==> src/rtl/patbuf_pkg.sv <==
// Shared encodings for the pattern buffer pointer/field sequencer.
package patbuf_pkg;

    localparam logic [1:0] OP_SETBUF   = 2'd0;
    localparam logic [1:0] OP_SETFIELD = 2'd1;
    localparam logic [1:0] OP_INCFIELD = 2'd2;
    localparam logic [1:0] OP_WRITE    = 2'd3;

    typedef enum logic [1:0] {
        ST_IDLE   = 2'd0,
        ST_EXEC   = 2'd1,
        ST_SETTLE = 2'd2
    } state_t;

    // Pointer width for n entries, never narrower than one bit.
    function automatic int clog2(input int n);
        int r;
        r = 0;
        while ((1 << r) < n) r++;
        return (r < 1) ? 1 : r;
    endfunction

endpackage

==> src/rtl/patbuf_rr_arb.sv <==
// Two-way round-robin arbiter; last_grant 0 = A, 1 = B; grant[0] = A, grant[1] = B.
module patbuf_rr_arb (
    input  logic       req_a,
    input  logic       req_b,
    input  logic       enable,
    input  logic       last_grant,
    output logic [1:0] grant
);

    always_comb begin
        grant = 2'b00;
        if (enable) begin
            if (req_a && req_b)
                grant = last_grant ? 2'b01 : 2'b10;
            else
                grant = {req_b, req_a};
        end
    end

endmodule

==> src/rtl/patbuf_seq.sv <==
// Arbitrates two requesters onto the pattern buffer pointer/field port,
// one operation per IDLE -> EXEC -> SETTLE pass.
module patbuf_seq
    import patbuf_pkg::*;
#(
    parameter int buffer_size  = 32,
    parameter int buffer_width = 6,
    parameter int bufp_width   = 3
) (
    input  logic                           clk,
    input  logic                           resetn,
    input  logic                           cfg_busy,
    input  logic                           req_a,
    input  logic                           req_b,
    input  logic [1:0]                     op_a,
    input  logic [1:0]                     op_b,
    input  logic [bufp_width-1:0]          buf_a,
    input  logic [bufp_width-1:0]          buf_b,
    input  logic [bufp_width-1:0]          buf2_a,
    input  logic [bufp_width-1:0]          buf2_b,
    input  logic [clog2(buffer_size)-1:0]  fld_a,
    input  logic [clog2(buffer_size)-1:0]  fld_b,
    input  logic [buffer_width-1:0]        wdata_a,
    input  logic [buffer_width-1:0]        wdata_b,
    output logic                           ack_a,
    output logic                           ack_b,
    output logic [buffer_width-1:0]        rdata,
    input  logic [buffer_width-1:0]        field_byte,
    output logic [bufp_width-1:0]          bufp,
    output logic [bufp_width-1:0]          bufp2,
    output logic [clog2(buffer_size)-1:0]  fieldp,
    output logic [buffer_width-1:0]        field_in,
    output logic                           field_write,
    output logic                           busy
);

    localparam int FW = clog2(buffer_size);

    state_t                  state;
    logic                    last_grant;
    logic                    owner;
    logic [1:0]              op_q;
    logic [bufp_width-1:0]   buf_q, buf2_q;
    logic [FW-1:0]           fld_q;
    logic [buffer_width-1:0] wdata_q;
    logic [1:0]              grant;

    // A requester still holds req during its ack cycle; it must not be re-granted then.
    patbuf_rr_arb u_arb (
        .req_a      (req_a & ~ack_a),
        .req_b      (req_b & ~ack_b),
        .enable     ((state == ST_IDLE) && !cfg_busy),
        .last_grant (last_grant),
        .grant      (grant)
    );

    always_ff @(posedge clk or negedge resetn) begin
        if (!resetn) begin
            state       <= ST_IDLE;
            last_grant  <= 1'b1;
            owner       <= 1'b0;
            op_q        <= OP_SETBUF;
            buf_q       <= '0;
            buf2_q      <= '0;
            fld_q       <= '0;
            wdata_q     <= '0;
            bufp        <= '0;
            bufp2       <= '0;
            fieldp      <= '0;
            field_in    <= '0;
            field_write <= 1'b0;
            ack_a       <= 1'b0;
            ack_b       <= 1'b0;
            rdata       <= '0;
            busy        <= 1'b0;
        end else begin
            ack_a       <= 1'b0;
            ack_b       <= 1'b0;
            field_write <= 1'b0;
            case (state)
                ST_IDLE: begin
                    if (|grant) begin
                        owner      <= grant[1];
                        last_grant <= grant[1];
                        op_q       <= grant[1] ? op_b    : op_a;
                        buf_q      <= grant[1] ? buf_b   : buf_a;
                        buf2_q     <= grant[1] ? buf2_b  : buf2_a;
                        fld_q      <= grant[1] ? fld_b   : fld_a;
                        wdata_q    <= grant[1] ? wdata_b : wdata_a;
                        busy       <= 1'b1;
                        state      <= ST_EXEC;
                    end
                end
                ST_EXEC: begin
                    case (op_q)
                        OP_SETBUF: begin
                            bufp  <= buf_q;
                            bufp2 <= buf2_q;
                        end
                        OP_SETFIELD: fieldp <= fld_q;
                        OP_INCFIELD:
                            fieldp <= (fieldp == FW'(buffer_size - 1)) ? '0 : fieldp + 1'b1;
                        default: begin
                            field_in    <= wdata_q;
                            field_write <= 1'b1;
                        end
                    endcase
                    state <= ST_SETTLE;
                end
                ST_SETTLE: begin
                    // The buffer commits a write on this same edge, so forward the written data.
                    rdata <= (op_q == OP_WRITE) ? field_in : field_byte;
                    ack_a <= ~owner;
                    ack_b <= owner;
                    busy  <= 1'b0;
                    state <= ST_IDLE;
                end
                default: begin
                    busy  <= 1'b0;
                    state <= ST_IDLE;
                end
            endcase
        end
    end

endmodule

==> config.mk <==
export PLATFORM = ihp-sg13g2
export DESIGN_NAME = patbuf_seq
export DESIGN_NICKNAME = d
export VERILOG_FILES = /design/src/rtl/patbuf_pkg.sv /design/src/rtl/patbuf_rr_arb.sv /design/src/rtl/patbuf_seq.sv
export SDC_FILE = /design/constraint.sdc
export NUM_CORES = 1
export LEC_CHECK = 0
export BUFFER_PORTS_ARGS = -buffer_cell sg13g2_buf_4
export CAP_MARGIN = 40
export CELL_PAD_IN_SITES_DETAIL_PLACEMENT = 1
export CELL_PAD_IN_SITES_GLOBAL_PLACEMENT = 2
export CORE_ASPECT_RATIO = 0.5
export CORE_MARGIN = 20
export CORE_UTILIZATION = 37
export DETAILED_ROUTE_END_ITERATION = 6
export PLACE_DENSITY = 0.87
export SYNTH_ARGS = -nofsm -noshare
export SYNTH_HDL_FRONTEND = slang
export SYNTH_SLANG_ARGS = --single-unit
export TNS_END_PERCENT = 20
==> constraint.sdc <==
create_clock -name clk -period 1.3 [get_ports clk]
set_input_delay 0.13 -clock clk [delete_from_list [all_inputs] [get_ports clk]]
set_output_delay 0.13 -clock clk [all_outputs]
set_load 0.01 [all_outputs]
==> ihp-sg13g2_excerpts/config.mk <==
# Some lines of ihp-sg13g2/config.mk
# A value set with ?= is a default, which the design's own settings replace.
export DONT_USE_CELLS += \
sg13g2_lgcp_1 \
sg13g2_sighold \
sg13g2_slgcp_1 \
sg13g2_dfrbp_2
export IO_PLACER_V ?= Metal2
export IO_PLACER_H ?= Metal3
export MIN_ROUTING_LAYER    ?= Metal2
export MAX_ROUTING_LAYER    ?= Metal5
==> ihp-sg13g2_excerpts/tech.lef <==
# Some lines of ihp-sg13g2/lef/sg13g2_tech.lef
LAYER Metal1
  TYPE ROUTING ;
  DIRECTION HORIZONTAL ;
  PITCH 0.42 ;
  WIDTH 0.16 ;
END Metal1
LAYER Metal2
  TYPE ROUTING ;
  DIRECTION VERTICAL ;
  PITCH 0.48 ;
  WIDTH 0.20 ;
END Metal2
LAYER Metal3
  TYPE ROUTING ;
  DIRECTION HORIZONTAL ;
  PITCH 0.42 ;
  WIDTH 0.20 ;
END Metal3
LAYER Metal4
  TYPE ROUTING ;
  DIRECTION VERTICAL ;
  PITCH 0.48 ;
  WIDTH 0.20 ;
END Metal4
LAYER Metal5
  TYPE ROUTING ;
  DIRECTION HORIZONTAL ;
  PITCH 0.42 ;
  WIDTH 0.20 ;
END Metal5
# Some lines of ihp-sg13g2/lef/sg13g2_stdcell.lef
SITE CoreSite
  CLASS CORE ;
  SIZE 0.48 BY 3.78 ;
END CoreSite
==> ihp-sg13g2_excerpts/setRC.tcl <==
# Some lines of ihp-sg13g2/setRC.tcl
# Resistance in kohm and capacitance in pF, per um of wire. Final timing uses extracted values instead.
set_layer_rc -layer Metal2 -resistance 2.53519E-03 -capacitance 1.69121E-04
set_layer_rc -layer Metal3 -resistance 1.54329E-03 -capacitance 1.82832E-04
set_layer_rc -layer Metal4 -resistance 6.31424E-04 -capacitance 1.66454E-04
set_layer_rc -layer Metal5 -resistance 6.84051E-04 -capacitance 8.57431E-05
set_wire_rc -signal -resistance 2.07259E-03 -capacitance 1.73072E-04
set_wire_rc -clock -resistance 2.48603E-03 -capacitance 1.44812E-04
==> ihp-sg13g2_excerpts/cells.lib <==
/* Excerpt of the cell library that the flow read, with its values unchanged. Cells: for some kinds
   of gate, the type with the most instances after synthesis. Some cells of the worst setup path
   after layout are included. Delay tables are given for some arcs of that path, cut to the rows and
   columns near its slews and loads. Of an arc's conditions, only those that set its delay on the
   path are kept. The other tables are samples, cut to their first index points. Other cells,
   attributes and tables are omitted. */
/* ihp-sg13g2/lib/sg13g2_stdcell_typ_1p20V_25C.lib */
library (sg13g2_stdcell_typ_1p20V_25C) {
  delay_model : table_lookup;
  capacitive_load_unit (1,pf);
  leakage_power_unit : "1pW";
  time_unit : "1ns";
  voltage_unit : "1V";
  nom_temperature : 25;
  nom_voltage : 1.2;
  operating_conditions (sg13g2_stdcell_typ_1p20V_25C) {
    process : 1;
    temperature : 25;
    voltage : 1.2;
  }
  lu_table_template (TIMING_DELAY_7x7ds1) {
    variable_1 : input_net_transition;
    variable_2 : total_output_net_capacitance;
  }
  power_lut_template (passive_POWER_7x1ds1) {
    variable_1 : input_transition_time;
  }
  cell (sg13g2_a22oi_1) {
    area : 10.8486;
    pin (Y) {
      direction : "output";
      function : "!((A1*A2)+(B1*B2))";
      timing () {
        related_pin : "A2";
        timing_sense : negative_unate;
        timing_type : combinational;
        when : "(A1 * B1)";
        cell_rise (TIMING_DELAY_7x7ds1) {
          index_1 ("0.0186, 0.0966");
          index_2 ("0.001, 0.0234");
          values ( \
            "0.0613914, 0.19217", \
            "0.0914372, 0.225951" \
          );
        }
      }
    }
    pin (A1) {
      direction : "input";
      capacitance : 0.00310361;
    }
    pin (A2) {
      direction : "input";
      capacitance : 0.00309569;
    }
    pin (B1) {
      direction : "input";
      capacitance : 0.00303787;
    }
    pin (B2) {
      direction : "input";
      capacitance : 0.00301539;
    }
  }
  cell (sg13g2_buf_2) {
    area : 9.072;
    pin (X) {
      direction : "output";
      function : "A";
      timing () {
        related_pin : "A";
        timing_sense : positive_unate;
        timing_type : combinational;
        cell_fall (TIMING_DELAY_7x7ds1) {
          index_1 ("0.174, 0.3294");
          index_2 ("0.001, 0.0468, 0.078");
          values ( \
            "0.121182, 0.185907, 0.221283", \
            "0.154834, 0.224317, 0.259635" \
          );
        }
      }
    }
    pin (A) {
      direction : "input";
      capacitance : 0.00261926;
    }
  }
  cell (sg13g2_dfrbpq_1) {
    area : 48.9888;
    cell_leakage_power : 510.516;
    pin (Q) {
      direction : "output";
      function : "IQ";
      timing () {
        related_pin : "CLK";
        timing_sense : non_unate;
        timing_type : rising_edge;
        cell_fall (TIMING_DELAY_7x7ds1) {
          index_1 ("0.0186, 0.0966");
          index_2 ("0.001, 0.0234");
          values ( \
            "0.154285, 0.209118", \
            "0.191894, 0.246853" \
          );
        }
      }
    }
    pin (CLK) {
      direction : "input";
      capacitance : 0.00276968;
      internal_power () {
        rise_power (passive_POWER_7x1ds1) {
          index_1 ("0.0186, 0.0966");
          values ( \
            "0.0110468, 0.0106605" \
          );
        }
      }
    }
    pin (D) {
      direction : "input";
      capacitance : 0.00141962;
    }
    pin (RESET_B) {
      direction : "input";
      capacitance : 0.00508666;
    }
    ff (IQ,IQN) {
      clear : "RESET_B'";
      clocked_on : "CLK";
      next_state : "D";
    }
  }
  cell (sg13g2_inv_1) {
    area : 5.4432;
    cell_leakage_power : 63.0032;
    pin (Y) {
      direction : "output";
      function : "!(A)";
    }
    pin (A) {
      direction : "input";
      capacitance : 0.00286745;
    }
  }
  cell (sg13g2_mux2_1) {
    area : 18.144;
    cell_leakage_power : 246.339;
    pin (X) {
      direction : "output";
      function : "(!S*A0)+(S*A1)";
    }
    pin (A0) {
      direction : "input";
      capacitance : 0.00278055;
    }
    pin (A1) {
      direction : "input";
      capacitance : 0.00288461;
    }
    pin (S) {
      direction : "input";
      capacitance : 0.00505031;
    }
  }
  cell (sg13g2_nor3_2) {
    area : 16.3296;
    pin (Y) {
      direction : "output";
      function : "!(A+B+C)";
      timing () {
        related_pin : "A";
        timing_sense : negative_unate;
        timing_type : combinational;
        cell_rise (TIMING_DELAY_7x7ds1) {
          index_1 ("0.0186, 0.0966");
          index_2 ("0.001, 0.0468, 0.078");
          values ( \
            "0.0698204, 0.274513, 0.411829", \
            "0.0948904, 0.301871, 0.439684" \
          );
        }
      }
    }
    pin (A) {
      direction : "input";
      capacitance : 0.00575969;
    }
    pin (B) {
      direction : "input";
      capacitance : 0.0057518;
    }
    pin (C) {
      direction : "input";
      capacitance : 0.00557185;
    }
  }
  cell (sg13g2_o21ai_1) {
    area : 9.072;
    cell_leakage_power : 126.64;
    pin (Y) {
      direction : "output";
      function : "!((A1+A2)*B1)";
      timing () {
        related_pin : "B1";
        timing_sense : negative_unate;
        timing_type : combinational;
        when : "(!A1 * A2)";
        cell_fall (TIMING_DELAY_7x7ds1) {
          index_1 ("0.0186, 0.0966, 0.174, 0.3294, 0.6408");
          index_2 ("0.001, 0.0234, 0.039");
          values ( \
            "0.0305325, 0.125421, 0.189685", \
            "0.0513187, 0.164905, 0.230136", \
            "0.0623565, 0.198658, 0.268314", \
            "0.0764785, 0.250706, 0.332275", \
            "0.0946925, 0.325776, 0.429484" \
          );
        }
      }
    }
    pin (A1) {
      direction : "input";
      capacitance : 0.00337155;
    }
    pin (A2) {
      direction : "input";
      capacitance : 0.0033406;
    }
    pin (B1) {
      direction : "input";
      capacitance : 0.00320963;
    }
  }
}
# ---- After elaboration in Yosys (flattened, before gate mapping)
# Cells that the tools add are included.
dict set report totals {
  word_cells 64
  regBits 50
  inputBits 49
  out_inout_bits 27
}
dict set report op_classes {
  n_eq_ne 7
  n_reduce_logical 13
  mux 19
  n_bitwise 7
  n_addsub 1
}
# operator n
set ops {}
lappend ops {{$mux 6} 2}
lappend ops {{$mux 2} 5}
lappend ops {{$mux 5} 2}
lappend ops {{$pmux 5 s2} 1}
lappend ops {{$reduce_and 2->1} 5}
lappend ops {{$eq 2x2->1 const B} 3}
lappend ops {{$mux 3} 2}
lappend ops {{$add 5x1->5 const B} 1}
lappend ops {{$eq 5x5->1 const B} 1}
lappend ops {{$mux 1} 5}
lappend ops {{$not 1->1} 5}
lappend ops {{$eq 2x1->1 const B} 2}
lappend ops {{$logic_not 2->1} 2}
lappend ops {{$pmux 2 s2} 1}
lappend ops {{$reduce_or 3->1} 1}
lappend ops {{$and 1x1->1} 2}
lappend ops {{$logic_and 1x1->1} 2}
lappend ops {{$ne 2x1->1 const B} 1}
lappend ops {{$pmux 1 s2} 1}
lappend ops {{$reduce_bool 2->1} 1}
lappend ops {{$reduce_or 2->1} 1}
lappend ops {{$logic_not 1->1} 1}

# ---- Logic depth before layout (Yosys ltp)
dict set report depth {
  depth_word 8
  ltp_mapped 6
  ltp_nobuf 5
}

# ---- Cells and area by module
# Synthesis repeated with hierarchy kept, for this count alone.
dict set report hier_totals {
  hier_cells 199
  hier_area_um2 4101.6
}
# module area_each_um2 seq_area_each_um2 instances cells_each
set modules_own_cells {}
lappend modules_own_cells {patbuf_seq 4045.3 2449.4 1 194}
lappend modules_own_cells {patbuf_rr_arb 56.2 0.0 1 5}

# ---- Least setup slack after synthesis
# Ideal clock, no wire load.
dict set report synth_path {
  path_type {register to register}
  from {register op_q[0]}
  to {register field_in[0]}
  t_required_ns 1.178
  setup_ns 0.122
  path_stages_with_launch 4
  slack_ns 0.478
  synth_period_minus_slack_ns 0.822
  n_path_buf 0
  t_arrival_ns 0.701
  cell_sequence {dfrbpq_1 -> nand2_2 -> nor2_2 -> mux2_1}
}
dict set report synth_via {
  elab_chain_len 4
  elab_cells_between_ends 6
  classes_between {2 x eq/ne; 1 x bitwise; 3 x reduce/logical}
}
# element line
set synth_rtl {}
lappend synth_rtl {{from (decl)} patbuf_seq.sv:42} ;# logic [1:0] op_q;
lappend synth_rtl {{from (signal assigned)} patbuf_seq.sv:85} ;# op_q <= grant[1] ? op_b : op_a;
lappend synth_rtl {{$eq 2x2->1, or another cell as far along} patbuf_seq.sv:95} ;# case (op_q)
lappend synth_rtl {{$reduce_or 3->1 (no source line) (*)} --}
lappend synth_rtl {{$not 1->1 (no source line) (*)} --}
lappend synth_rtl {{$reduce_and 2->1 (no source line) (*)} --}
lappend synth_rtl {{to (signal assigned)} patbuf_seq.sv:104} ;# field_in <= wdata_q;
lappend synth_rtl {{to (decl)} patbuf_seq.sv:32} ;# output logic [buffer_width-1:0] field_in,
# Mark *: on every way between the ends. The rest lies on a longest branch, timed or not.
# A chain may end at the register's enable or synchronous reset.

# ---- Worst setup path after layout
dict set report layout_path {
  from {register state[0]}
  to {register buf_q[0]}
}
dict set report layout_via {
  elab_chain_len 5
  elab_cells_between_ends 6
  classes_between {2 x mux; 4 x reduce/logical}
}
# element line
set layout_rtl {}
lappend layout_rtl {{from (decl)} patbuf_seq.sv:39} ;# state_t state;
lappend layout_rtl {{from (signal assigned)} patbuf_seq.sv:59} ;# state <= ST_IDLE;
lappend layout_rtl {{from (signal assigned)} patbuf_seq.sv:91} ;# state <= ST_EXEC;
lappend layout_rtl {{from (signal assigned)} patbuf_seq.sv:108} ;# state <= ST_SETTLE;
lappend layout_rtl {{$logic_not 2->1 (*)} {patbuf_seq.sv:52, patbuf_seq.sv:80}}
lappend layout_rtl {{$logic_and 1x1->1} patbuf_seq.sv:52} ;# .enable ((state == ST_IDLE) && !cfg_busy),
lappend layout_rtl {{$mux 2} patbuf_rr_arb.sv:12} ;# if (enable) begin
lappend layout_rtl {{$reduce_or 2->1} patbuf_seq.sv:82} ;# if (|grant) begin
lappend layout_rtl {{$reduce_and 2->1 (no source line)} --}
lappend layout_rtl {{to (signal assigned)} patbuf_seq.sv:86} ;# buf_q <= grant[1] ? buf_b : buf_a;
lappend layout_rtl {{to (decl)} patbuf_seq.sv:43} ;# logic [bufp_width-1:0] buf_q, buf2_q;
# Marked as above.

# ---- Use of the excerpt's cells after synthesis
# cell_type n total_area_um2
set synth_cell_usage {}
lappend synth_cell_usage {dfrbpq_1 50 2449.4}
lappend synth_cell_usage {inv_1 44 239.5}
lappend synth_cell_usage {o21ai_1 29 263.1}
lappend synth_cell_usage {mux2_1 24 435.5}
lappend synth_cell_usage {a22oi_1 21 227.8}
lappend synth_cell_usage {buf_2 4 36.3}
lappend synth_cell_usage {nor3_2 1 16.3}
lappend synth_cell_usage {{other types (16)} 63 611.5}
lappend synth_cell_usage {total 236 4279.4}

# ---- Cell delays on the worst setup path of the routed design
# Extracted parasitics: loads include the wires, and delays are computed at the effective capacitance, not at the whole load.
dict set report layout_path_start {
  path_type {register to register}
  launch_clock_arrival_ns 0.1740
}
# cell_type pins edges input_wire_delay_ns input_slew_ns fanout output_load_pF cell_delay_ns out_arrival_ns
set layout_arcs {}
lappend layout_arcs {dfrbpq_1 CLK->Q rise->fall 0.0000 0.0303 3 0.0150 0.1941 0.3681}
lappend layout_arcs {nor3_2 A->Y fall->rise 0.0001 0.0541 5 0.0261 0.1938 0.5620}
lappend layout_arcs {o21ai_1 B1->Y rise->fall 0.0002 0.1924 8 0.0370 0.2664 0.8286}
lappend layout_arcs {buf_2 A->X fall->fall 0.0003 0.2374 8 0.0422 0.1945 1.0235}
lappend layout_arcs {a22oi_1 A2->Y fall->rise 0.0002 0.0817 1 0.0066 0.1191 1.1428}
lappend layout_arcs {o21ai_1 B1->Y rise->fall 0.0001 0.1077 1 0.0050 0.0739 1.2168}
dict set report layout_capture {
  t_arrival_ns 1.2168
  t_required_ns 1.3510
  slack_ns 0.1342
}

==> flow_summary.yaml <==
outcome:
  outcome: "finished clean"
critical_path:
  critical_path.endpoint_type: "register"
  crit_top_cell: "sg13g2_o21ai_1"
  setup.worst_path.start_class: "register"
  reg2reg_depth: 5
  timing.critical_path.cells: "nor3_2 -> o21ai_1 -> buf_2 -> a22oi_1 -> o21ai_1"
  reg2reg_slack_ns: 0.13
  criticalPathCategory: "reg -> reg"
  timing.critical_path.slowest_stage_cell: "sg13g2_o21ai_1"
  timing.critical_path.fanout_max: 8
  cp_data_arrival_time_ns: 1.22
  reg2reg_from: "state[0]"
  cp_max_stage_delay_ns: 0.27
  r2r_end: "buf_q[0]"
  worst_ep_required_time_ns: 1.35
logic_synthesis:
  netlist.area_leader.share: 0.572
  netlist_top_cells_area: "sg13g2_dfrbpq_1 (57%), sg13g2_mux2_1 (10%), sg13g2_o21ai_1 (6.1%)"
  ys_seq_area_frac: 0.572
  syn-instance-count: 236
  syn_avg_cell_area_sq_um: 18.1
  synthesis.area_sq_um: 4280
  netlist.top_cell.by_area: "sg13g2_dfrbpq_1"
  number_of_different_library_cells_in_the_post_synthesis_netlist: 23
  yosys_warnings: 1
  compound_gate_fraction_of_synth_area: 0.168
  synthMuxAreaShare: 0.102
  synth.ff_latch_count: 50
  postSynthNetCount: 285
  synth-simple-area-share: 0.0700
  synth_xor_xnor_area_share: 0
  dominant_combinational_cell_family_by_area_after_synthesis: "compound AO/OA/AOI/OAI gates"
floorplan:
  rows: 19
  horizontal_die_dimension_um: 192
  floorplan.io_pins: 76
  die_area_sq_um: 22300
  initial_core_util: 0.393
  tap-cell-count: 0
  chip_height_um: 116
  design.core.area_sq_um: 10900
grt:
  grt_first_pass_wirelength_um: 15900
  top_usage_layer: "Metal2"
  first_global_vias: 2227
  tot_gr_track_use: 0.0630
  globalRoutemetal3Util: 0.0933
  congestion_overflow_gr: 0
  antenna_found_initial: 0
  globalRoutemetal2Util: 0.167
  pin_count_of_the_biggest_net_entering_global_routing: 9
  gr-usage-metal4: 0
sta:
  tightestPinTransition_ns: 0.394
  final_hold_vios: 0
  finClkSkew_ns: 0.00384
  final.setup.tns_ns: 0
  setup_viol_count_final: 0
  grt_setup_unrepaired: "no"
  fanout_violations: 0
  whs_ns: 0.128
  slew_headroom: 0.843
  timing.final.max_slew_violations: 0
  clock.fmax_mhz: 858
  timing.final.crit_share: 0.897
  finalWorstPathRequiredPeriod_ns: 1.17
min_path:
  worstHoldPathType: "in -> reg"
  worstHoldStart: "buf2_a[1]"
  min_path_cells: 3
  worst_hold_path.endpoint: "buf2_q[1]"
routing:
  drt.antenna.violating_nets: 0
  number_of_drc_violations_after_detailed_routing_iteration_0: 104
  wl_per_cell_um: 30.4
  vias: 2020
  metal2_length_um: 5840
  drt-total-wl_um: 10300
  wl_metal4_um: 199
  drt_drc_violations_left: 0
  wl_metal3_um: 4230
  drtPass1Iterations: 4
  vias_per_cell: 5.98
cts:
  cts_tree: "built"
  post-cts-setup-buffers: 0
  h_tree_depth: 3
  insertion_delay_ns: 0.18
  clkTransAtPathRegs_ns: 0.03
  tritoncts_num_sinks: 50
  cts.path.max_buffers: 2
  post_cts_resized: 0
  hold_fix_buffer_count_after_cts: 0
  numCtsBuffers: 9
  cts_root_buf: "sg13g2_buf_8"
pwr:
  cellPowerDensity_nw_per_um2: 986
  vdd_ir_drop_max_v: 0.00671
  leakage_nw: 340
run:
  max_cap_violations: 0
final_layout:
  number_of_nets_in_the_layout: 383
  final.fill_count: 705
  post_route_cells_drive_above_1_share: 0.272
  antenna_cells: 0
  finish.cell_count_without_fillers: 338
  area_added_between_synthesis_and_finish_pct: 32.3
placed_design:
  placement.io_buffers: 75
  hpwl_um: 8380
  gp_routability_congestion: 0.505
  place_inst: 323
## logic make-up after synthesis
kind of cell / after synthesis
compound gates: 74
buf+inv: 57
flops: 50
simple gates: 31
mux: 24
## area by class of cell
class	instances	area, sq um	share of cell area
inverter	44	240	0.0423
sequential	50	2450	0.433
multi-input combinational	129	1450	0.257
clock inverter	6	32.7	0.00577
timing repair buffer	100	1280	0.225
clock buffer	9	212	0.0375
## through the flow
stage | worst slack [ns] | power [mW] | instance area (sq um) | utilization
4_1_cts | 0.140 | 5.64 | 5660 | 0.520
3_5_place_dp | 0.142 | 4.72 | 5420 | 0.497
5_1_grt | 0.0578 | 5.86 | 5660 | 0.520
6_report | 0.134 | 5.58 | 5660 | 0.520
2_1_floorplan | 0.478 | 3.90 | 4280 | -
3_3_place_gp | 0.236 | 4.63 | 5420 | 0.497
## layout by cell type (no fill, tap or decap)
| master | netlist | routed |
|---|---|---|
| sg13g2_buf_4 | 5 | 75 |
| sg13g2_inv_1 | 44 | 50 |
| sg13g2_dfrbpq_1 | 50 | 50 |
| sg13g2_o21ai_1 | 29 | 29 |
| sg13g2_mux2_1 | 24 | 24 |
| sg13g2_a21oi_1 | 22 | 22 |
| sg13g2_buf_1 | 4 | 22 |
| sg13g2_a22oi_1 | 21 | 21 |
| sg13g2_buf_8 | 0 | 9 |
| sg13g2_nand3_1 | 8 | 8 |
| sg13g2_nand2_1 | 5 | 5 |
| sg13g2_nor2b_1 | 4 | 4 |
| sg13g2_nand2b_1 | 3 | 3 |
| sg13g2_and2_1 | 3 | 3 |
| sg13g2_buf_2 | 4 | 3 |
| sg13g2_nand4_1 | 2 | 2 |
| sg13g2_nand2_2 | 1 | 1 |
| sg13g2_nor2_2 | 1 | 1 |
| sg13g2_nor2b_2 | 1 | 1 |
| sg13g2_nor3_2 | 1 | 1 |
| sg13g2_or3_1 | 1 | 1 |
| sg13g2_a21oi_2 | 1 | 1 |
| sg13g2_and4_1 | 1 | 1 |
| sg13g2_a21o_1 | 1 | 1 |
## where the power goes
part	internal (mW)	total, mW	switching [mW]
registers	2.94	3.26	0.318
logic	0.785	1.41	0.630
clock network	0.523	0.913	0.390
total	4.25	5.58	1.34
## worst max-delay path by stage
| stage | startpoint | to | slack (ns) | depth (start not counted) |
|---|---|---|---|---|
| floorplan | op_q[0] | field_in[0] | 0.48 | 3 |
| global placement | req_b | buf2_q[0] | 0.24 | 6 |
| detailed placement | req_b | buf_q[0] | 0.14 | 6 |
| CTS | state[0] | buf_q[0] | 0.14 | 5 |
| global route | state[0] | buf_q[0] | 0.06 | 5 |
| finish | state[0] | buf_q[0] | 0.13 | 5 |
## worst max-delay path, delay by kind of cell, from the launching register on
family	cells	cell delay, ns
simple gates	1	0.19
compound gates	3	0.46
buf+inv	1	0.19
flops	1	0.19
## state kept, by name, summed over array words and instances, names as in the netlist
| name | flops |
|---|---|
| field_write | 1 |
| ack_b | 1 |
| last_grant | 1 |
| bufp | 3 |
| buf2_q | 3 |
| state | 2 |
| op_q | 2 |
| owner | 1 |
| busy | 1 |
| field_in | 6 |
| buf_q | 3 |
| rdata | 6 |
| fld_q | 5 |
| wdata_q | 6 |
| ack_a | 1 |
| bufp2 | 3 |
| fieldp | 5 |
## synth_stat cells, drive strengths merged
library cell and instances:
nor3 1, and2 3, inv 44, nand2b 3, nand4 2, dfrbpq 50, nand2 6, and4 1
o21ai 29, nand3 8, a21oi 23, nor2 1, mux2 24, a22oi 21, a21o 1, or3 1
nor2b 5, buf 13
## metal layers
metal | share of wire | vias up
Metal4 | 0.019 | 2
Metal1 | - | 1042
Metal5 | 0.0013 | -
Metal2 | 0.57 | 951
Metal3 | 0.41 | 25
Note: power is estimated with default switching activity, not from simulation.
